==> config.mk <==
export PLATFORM = ihp-sg13g2
export DESIGN_NAME = framebuffer_read_arbiter
export DESIGN_NICKNAME = d
export VERILOG_FILES = /design/src/rtl/framebuffer_read_arbiter.sv
export SDC_FILE = /design/constraint.sdc
export NUM_CORES = 1
export LEC_CHECK = 0
export BUFFER_PORTS_ARGS = -buffer_cell sg13g2_buf_2
export CAP_MARGIN = 15
export CORE_UTILIZATION = 46
export DETAILED_ROUTE_END_ITERATION = 7
export PLACE_DENSITY = 0.78
export SYNTH_ARGS = -nofsm -noshare
export SYNTH_HDL_FRONTEND = slang
export SYNTH_SLANG_ARGS = --single-unit
==> constraint.sdc <==
create_clock -name clk_in -period 1 [get_ports clk_in]
set_input_delay 0.2 -clock clk_in [delete_from_list [all_inputs] [get_ports clk_in]]
set_output_delay 0.2 -clock clk_in [all_outputs]
set_load 0.01 [all_outputs]
==> src/rtl/framebuffer_read_arbiter.sv <==
// framebuffer_read_arbiter
// Shares the framebuffer RAM read port between the display pixel fetch and a
// secondary readback requester. The display always wins and is never delayed;
// the secondary path gets a one-deep request/response handshake that only uses
// cycles in which the display leaves the port idle.
module framebuffer_read_arbiter #(
  parameter int ADDR_WIDTH = 11,
  parameter int DATA_WIDTH = 16,
  parameter int MAX_WAIT   = 64,
  parameter int WAIT_WIDTH = 8
) (
  input  logic                  clk_in,
  input  logic                  reset,
  input  logic                  disp_enable,
  input  logic [ADDR_WIDTH-1:0] disp_address,
  input  logic                  rd_req,
  input  logic [ADDR_WIDTH-1:0] rd_address,
  output logic                  rd_ready,
  output logic                  rd_valid,
  output logic [DATA_WIDTH-1:0] rd_data,
  output logic [ADDR_WIDTH-1:0] ram_address,
  output logic                  ram_clk_enable,
  input  logic [DATA_WIDTH-1:0] ram_data_in,
  output logic                  starved
);

  typedef enum logic [1:0] {
    IDLE,
    PENDING,
    ISSUED
  } state_t;

  localparam logic [WAIT_WIDTH-1:0] WAIT_LIMIT = WAIT_WIDTH'(MAX_WAIT);
  localparam logic [WAIT_WIDTH-1:0] WAIT_LAST  = WAIT_WIDTH'(MAX_WAIT - 1);
  localparam logic [WAIT_WIDTH-1:0] WAIT_ONE   = WAIT_WIDTH'(1);

  state_t                state;
  logic [ADDR_WIDTH-1:0] pend_addr;
  logic [WAIT_WIDTH-1:0] wait_cnt;
  logic                  issue_now;

  // The secondary read takes the port only when it is waiting and the display
  // is idle; reset forces pass-through regardless of the current state.
  assign issue_now = !reset && (state == PENDING) && !disp_enable;

  assign rd_ready = (state == IDLE);

  // RAM port mux: pass-through to the display unless a pending read is issued.
  always_comb begin
    // NOTE: every output gets a default first so no path leaves it unassigned,
    // which would otherwise infer a latch.
    ram_address    = disp_address;
    ram_clk_enable = disp_enable;
    if (issue_now) begin
      ram_address    = pend_addr;
      ram_clk_enable = 1'b1;
    end
  end

  // Request FSM with registered handshake outputs and the starvation monitor.
  always_ff @(posedge clk_in) begin
    // NOTE: non-blocking assignments so every register samples pre-edge values
    // and the block models flops rather than a chain of combinational updates.
    if (reset) begin
      state     <= IDLE;
      pend_addr <= '0;
      wait_cnt  <= '0;
      rd_valid  <= 1'b0;
      rd_data   <= '0;
      starved   <= 1'b0;
    end else begin
      rd_valid <= 1'b0;
      unique case (state)
        IDLE: begin
          // Accept only; issuing waits until at least the next cycle.
          if (rd_req) begin
            pend_addr <= rd_address;
            wait_cnt  <= '0;
            state     <= PENDING;
          end
        end
        PENDING: begin
          if (disp_enable) begin
            // Display owns the port: count the lost cycle, saturating.
            if (wait_cnt != WAIT_LIMIT) begin
              wait_cnt <= wait_cnt + WAIT_ONE;
            end
            // Sticky: set on the edge where the count reaches the limit.
            if (wait_cnt >= WAIT_LAST) begin
              starved <= 1'b1;
            end
          end else begin
            state <= ISSUED;
          end
        end
        ISSUED: begin
          // RAM data now reflects the address enabled on the previous edge,
          // so display use of the port in this cycle cannot corrupt it.
          rd_data  <= ram_data_in;
          rd_valid <= 1'b1;
          state    <= IDLE;
        end
        default: state <= IDLE;
      endcase
    end
  end

endmodule

==> results.json, run 1 <==
{
  "violations": "negative setup slack",
  "ir_drop_mv": 8.736,
  "fillers": 364,
  "yosysWarnings": 1,
  "grt_max_degree": 9,
  "finalMaxSlewViolations": 0,
  "first_global_vias": 1748,
  "synthesis.area_sq_um": 3458,
  "first_iter_violations": 66,
  "critPathMaxFanout": 8,
  "hold_viol": 0,
  "path_class": "reg -> out",
  "grt_overflow_total": 0,
  "yosys_register_bits": 39,
  "clock_skew_ns": 0.003525,
  "crit_slowest_cell": "dfrbpq_2",
  "worstMarginPinSlew_ns": 0.1741,
  "grt_antenna_before_repair": 0,
  "area_delta_synth_final_pct": 36.88,
  "critical_path_arrival_ns": 1.09,
  "slew_headroom": 0.9306,
  "setup_viol": 12,
  "cts_buffer_depth": 2,
  "synthFlopType": "dfrbpq_1",
  "p_per_area_nw_per_um2": 659.4,
  "grt_usage": 0.06650,
  "start_util": 0.4813,
  "clk_latency_ns": 0.22,
  "drive_gt1_frac": 0.3107,
  "p_leak_nw": 181.3,
  "wirelength_mm": 6.949,
  "numCtsBuffers": 9,
  "dp_cells": 319,
  "crit_required_ns": 0.80,
  "cts-root-buf": "buf_4",
  "cp-end-kind": "output pin",
  "setup_tns_ns": -3.172,
  "outcome": "complete, but fails checks",
  "fin_nets": 381,
  "place_congestion": 0.5179,
  "cpPeakStageDelay_ns": 0.19,
  "coreArea_sq_um": 7185,
  "cts_tree": "built",
  "hold_class": "in -> reg",
  "die_h_um": 121.7,
  "wl_per_cell_um": 20.56,
  "die_area_sq_um": 14810,
  "layout_setup_ws_ns": -0.2940,
  "synth_area_per_cell_sq_um": 17.47,
  "fmax_mhz": 772.8,
  "synth.distinct_cells": 27,
  "io_buffers": 72,
  "drv_cap": 0,
  "n_antenna_cell": 0,
  "holdBufCountCts": 0,
  "drc": 0,
  "tap-cell-count": 0,
  "path_cells": "inv_2 > nand3_1 > nor2_2 > buf_2 > buf_8 > mux2_1 > buf_2",
  "ys_seq_area_frac": 0.5525,
  "period_share": 1.294,
  "dp_slack_ns": -0.1270,
  "period_minus_slack_ns": 1.294,
  "routed_via_density": 4.926,
  "drtAntennaViolNets": 0,
  "rows": 22,
  "dpl.hpwl_mm": 5.467,
  "worst_path_most_repeated_cell": "buf_2",
  "ios": 73,
  "drv_fanout": 0,
  "rsz0062_at_grt": "yes",
  "clkTransAtPathRegs_ns": 0.04,
  "dieWidth_um": 121.7,
  "clock-sinks": 39,
  "grt_first_pass_wirelength_mm": 10.51,
  "synth_cells": 198,
  "start_kind": "flip-flop",
  "cts_max_level": 3,
  "final_cells": 338,
  "first_pass_iters": 4,
  "dr_total_vias": 1665
}
path summary, 6_finish.rpt:
check / slack (ns) / depth (start not counted) / to / from
max: -0.29 / 7 / ram_address[9] / state[1]$_SDFFE_PP0P_
min: 0.14 / 3 / pend_addr[5]$_SDFFE_PP0P_ / rd_address[5]
max reg2reg: -0.14 / 12 / state[1]$_SDFFE_PP0P_ / state[1]$_SDFFE_PP0P_
min reg2reg: 0.29 / 2 / starved$_SDFFE_PP0P_ / starved$_SDFFE_PP0P_
where the power goes:
| group | switching (W) | internal [W] |
|---|---|---|
| logic | 0.000137 | 0.000141 |
| clock network | 0.000333 | 0.000332 |
| registers | 0.0000155 | 0.00216 |
| total | 0.000485 | 0.00264 |
cells in the final DEF (no fill, tap or decap), types with 2 or more instances in the layout:
cell,count
mux2_2,3
buf_8,6
nor4_1,2
nand2_1,59
tiehi,39
o21ai_1,2
and3_1,2
nand2b_1,4
nor2_1,9
nor2_2,3
xor2_1,5
nand3_1,3
inv_2,2
nand4_1,6
buf_1,18
a21oi_1,28
buf_4,11
dfrbpq_1,38
mux2_1,10
buf_2,78
per-layer routing:
metal   up-vias  GRT usage  wire [um]
Metal5        -          0          0
Metal4        0          0        185
Metal3       27    0.09717       2853
Metal2      707     0.1785       3910
Metal1      931          -          -
worst max-delay path: cells and delay by family (launching register included):
| kind | cells | cell delay, ns |
|---|---|---|
| buffers and inverters | 4 | 0.31 |
| and+or+nand+nor | 2 | 0.20 |
| DFF | 1 | 0.19 |
| muxes | 1 | 0.17 |
flip-flops by register name, indices dropped and copies added, names as in the netlist:
register   cells
state          2
starved        1
rd_valid       1
rd_data       16
wait_cnt       8
pend_addr     11
cells by family (layout without fill, tap and decap cells):
| kind of cell | Yosys count | in the layout | share of synthesized area |
|---|---|---|---|
| compound gates | 31 | 31 | 0.08184 |
| xor+xnor | 6 | 6 | 0.02518 |
| buf+inv | 14 | 116 | 0.04827 |
| flops | 39 | 39 | 0.5525 |
| mux | 13 | 13 | 0.06978 |
| other cells | 1 | 39 | 0.002099 |
| simple gates | 94 | 94 | 0.2204 |
layout make-up:
type                    instances  area, sq um  area share
inverters                       2        14.52    0.003066
clock buffers                   9        130.6     0.02760
tie cells                      39        283.0     0.05979
multi-input cells             144         1379      0.2913
clock inverters                 1        5.443    0.001150
repair buffers                104         1009      0.2131
flip-flops and latches         39         1912      0.4040
cells in the mapped netlist, drive strengths merged (3+ instances only):
| master | instances | area share |
|---|---|---|
| buf | 12 | 0.044 |
| nand4 | 6 | 0.019 |
| dfrbpq | 39 | 0.55 |
| xor2 | 5 | 0.021 |
| mux2 | 13 | 0.070 |
| nand3 | 3 | 0.0079 |
| a21oi | 28 | 0.073 |
| nand2b | 4 | 0.010 |
| nor2 | 12 | 0.027 |
| nand2 | 59 | 0.12 |
repair_timing:
action                     in CTS  in global routing
setup endpoints to repair      12                 37
hold endpoints to repair        0                  0
gates resized for setup         1                 15
pin swaps                       2                  2
setup buffers                  11                  3
per-stage QoR:
stage	instance area [sq um]	utilization	power [W]	hold slack, ns
4_1_cts	4650	0.6472	0.003126	0.1338
2_1_floorplan	3734	-	0.002340	0.2777
5_1_grt	4734	0.6588	0.003231	0.1251
6_report	4734	0.6588	0.003121	0.1404
3_3_place_gp	4425	0.6159	0.002452	0.2778
3_5_place_dp	4425	0.6159	0.002459	0.2858
No activity file was read; power rests on OpenSTA's default activity.
==> inputs of run 2 (changes only) <==
- CORE_UTILIZATION: 46 -> 42
- PLACE_DENSITY: 0.78 -> 0.72
==> run 2 against run 1 <==
Compared with the run above:
- the flow still finishes with violations (negative setup slack)
- sequential share of layout area up 0.77 points
- fmax up 2.9%
- sequential power about the same
- largest cell class unchanged
- clock skew up 0.00072 ns
- first-iteration DRC count down 30%
==> results.json, run 2 (synthesis gave the netlist of run 1 again) <==
{
  "outcome": "complete, but fails checks",
  "violations": "negative setup slack",
  "p_per_area_nw_per_um2": 672.7,
  "grt_antenna_before_repair": 0,
  "cts_tree": "built",
  "first_global_vias": 1791,
  "layout_setup_ws_ns": -0.2570,
  "drc": 0,
  "fillers": 440,
  "n_antenna_cell": 0,
  "hold_viol": 0,
  "setup_viol": 12,
  "hold_class": "in -> reg",
  "r2r_cells": 6,
  "rsz0062_at_grt": "yes",
  "period_share": 1.257,
  "dieWidth_um": 125.7,
  "path_class": "reg -> out",
  "regMostFlops": "rd_data",
  "die_h_um": 125.7,
  "dp_cells": 320,
  "coreArea_sq_um": 7845,
  "critical_path_arrival_ns": 1.06,
  "finalMaxSlewViolations": 0,
  "worstMarginPinSlew_ns": 0.2015,
  "drtAntennaViolNets": 0,
  "numCtsBuffers": 9,
  "routed_via_density": 4.925,
  "rrSetupSlack_ns": 0.02,
  "start_kind": "flip-flop",
  "p_leak_nw": 219.9,
  "fmax_mhz": 795.6,
  "grt_first_pass_wirelength_mm": 11.17,
  "grt_overflow_total": 0,
  "cts-root-buf": "buf_4",
  "wirelength_mm": 7.193,
  "clk_latency_ns": 0.22,
  "crit_required_ns": 0.80,
  "dr_total_vias": 1645,
  "cts_buffer_depth": 2,
  "wl_per_cell_um": 21.54,
  "ios": 73,
  "place_congestion": 0.5370,
  "reg_top3": "rd_data: 16 flops, pend_addr: 11 flops, wait_cnt: 8 flops",
  "tap-cell-count": 0,
  "period_minus_slack_ns": 1.257,
  "fin_hold_ws_ns": 0.1463,
  "grt_usage": 0.06553,
  "cp-end-kind": "output pin",
  "final_cells": 334,
  "layout_commonest_cell": "buf_2",
  "io_buffers": 72,
  "first_pass_iters": 4,
  "slew_headroom": 0.9197,
  "drv_cap": 0,
  "mostFrequentLayoutCells": "80 x buf_2, 59 x nand2_1, 39 x tiehi",
  "area_delta_synth_final_pct": 34.31,
  "cts_max_level": 3,
  "drive_gt1_frac": 0.3054,
  "ir_drop_mv": 18.67,
  "die_area_sq_um": 15810,
  "critPathMaxFanout": 3,
  "drv_fanout": 0,
  "whs_path_depth": 3,
  "clock_skew_ns": 0.004241,
  "fin_nets": 377,
  "grt_max_degree": 9,
  "clock-sinks": 39,
  "holdBufCountCts": 0,
  "first_iter_violations": 46,
  "clkTransAtPathRegs_ns": 0.04,
  "rows": 23,
  "largest_reg_flops": 16,
  "dpl.hpwl_mm": 5.861,
  "start_util": 0.4408
}
==> run 2: path summary, 6_finish.rpt <==
| check | from | endpoint |
|---|---|---|
| min | ram_data_in[4] | rd_data[4]$_SDFFE_PP0P_ |
| max reg2reg | state[0]$_SDFFE_PP0P_ | wait_cnt[0]$_SDFFE_PP0P_ |
| max | state[1]$_SDFFE_PP0P_ | ram_address[0] |
| min reg2reg | rd_data[8]$_SDFFE_PP0P_ | rd_data[8]$_SDFFE_PP0P_ |
==> run 2: repair_timing <==
action	4_1_cts	5_1_grt
resized for setup	4	3
pin swaps	1	5
endpoints found under the setup margin	20	27
setup buffers	4	3
==> run 2: power breakdown <==
part	total (W)	switching (W)	internal, W
combinational	0.000273	0.000137	0.000136
sequential	0.00218	0.0000148	0.00216
clock	0.000674	0.000341	0.000333
==> run 2: area by class of cell <==
type / instances / area, sq um / area share
Clock buffer: 9 / 130.6 / 0.02813
Clock inverter: 1 / 5.443 / 0.001172
Inverter: 2 / 14.52 / 0.003125
Multi-Input combinational cell: 144 / 1379 / 0.2969
Sequential cell: 39 / 1912 / 0.4117
Tie cell: 39 / 283.0 / 0.06094
Timing Repair Buffer: 100 / 919.9 / 0.1980
==> run 2: metal layers <==
layer,vias up,track usage,wire [um]
Metal2,712,0.1730,3995
Metal4,0,0.001509,49
Metal3,8,0.09742,3148
Metal5,-,0,0
Metal1,925,-,-
==> run 2: critical path: stages, from the launching register on <==
cell      delay (ns)
dfrbpq_2        0.19
inv_2           0.03
nand3_1         0.10
nor2_2          0.13
buf_2           0.12
mux2_2          0.17
buf_2           0.09
==> run 2: per-stage QoR <==
| step | util | setup WS (ns) | total power, W | cell area (sq um) | TNS (ns) |
|---|---|---|---|---|---|
| 2_1_floorplan | - | 0.02529 | 0.002340 | 3734 | 0 |
| 3_3_place_gp | 0.5691 | -0.1105 | 0.002462 | 4465 | -1.006 |
| 3_5_place_dp | 0.5691 | -0.1431 | 0.002468 | 4465 | -1.317 |
| 4_1_cts | 0.5904 | -0.2765 | 0.003145 | 4632 | -3.062 |
| 5_1_grt | 0.5920 | -0.3249 | 0.003240 | 4645 | -3.696 |
| 6_report | 0.5920 | -0.2570 | 0.003125 | 4645 | -2.719 |
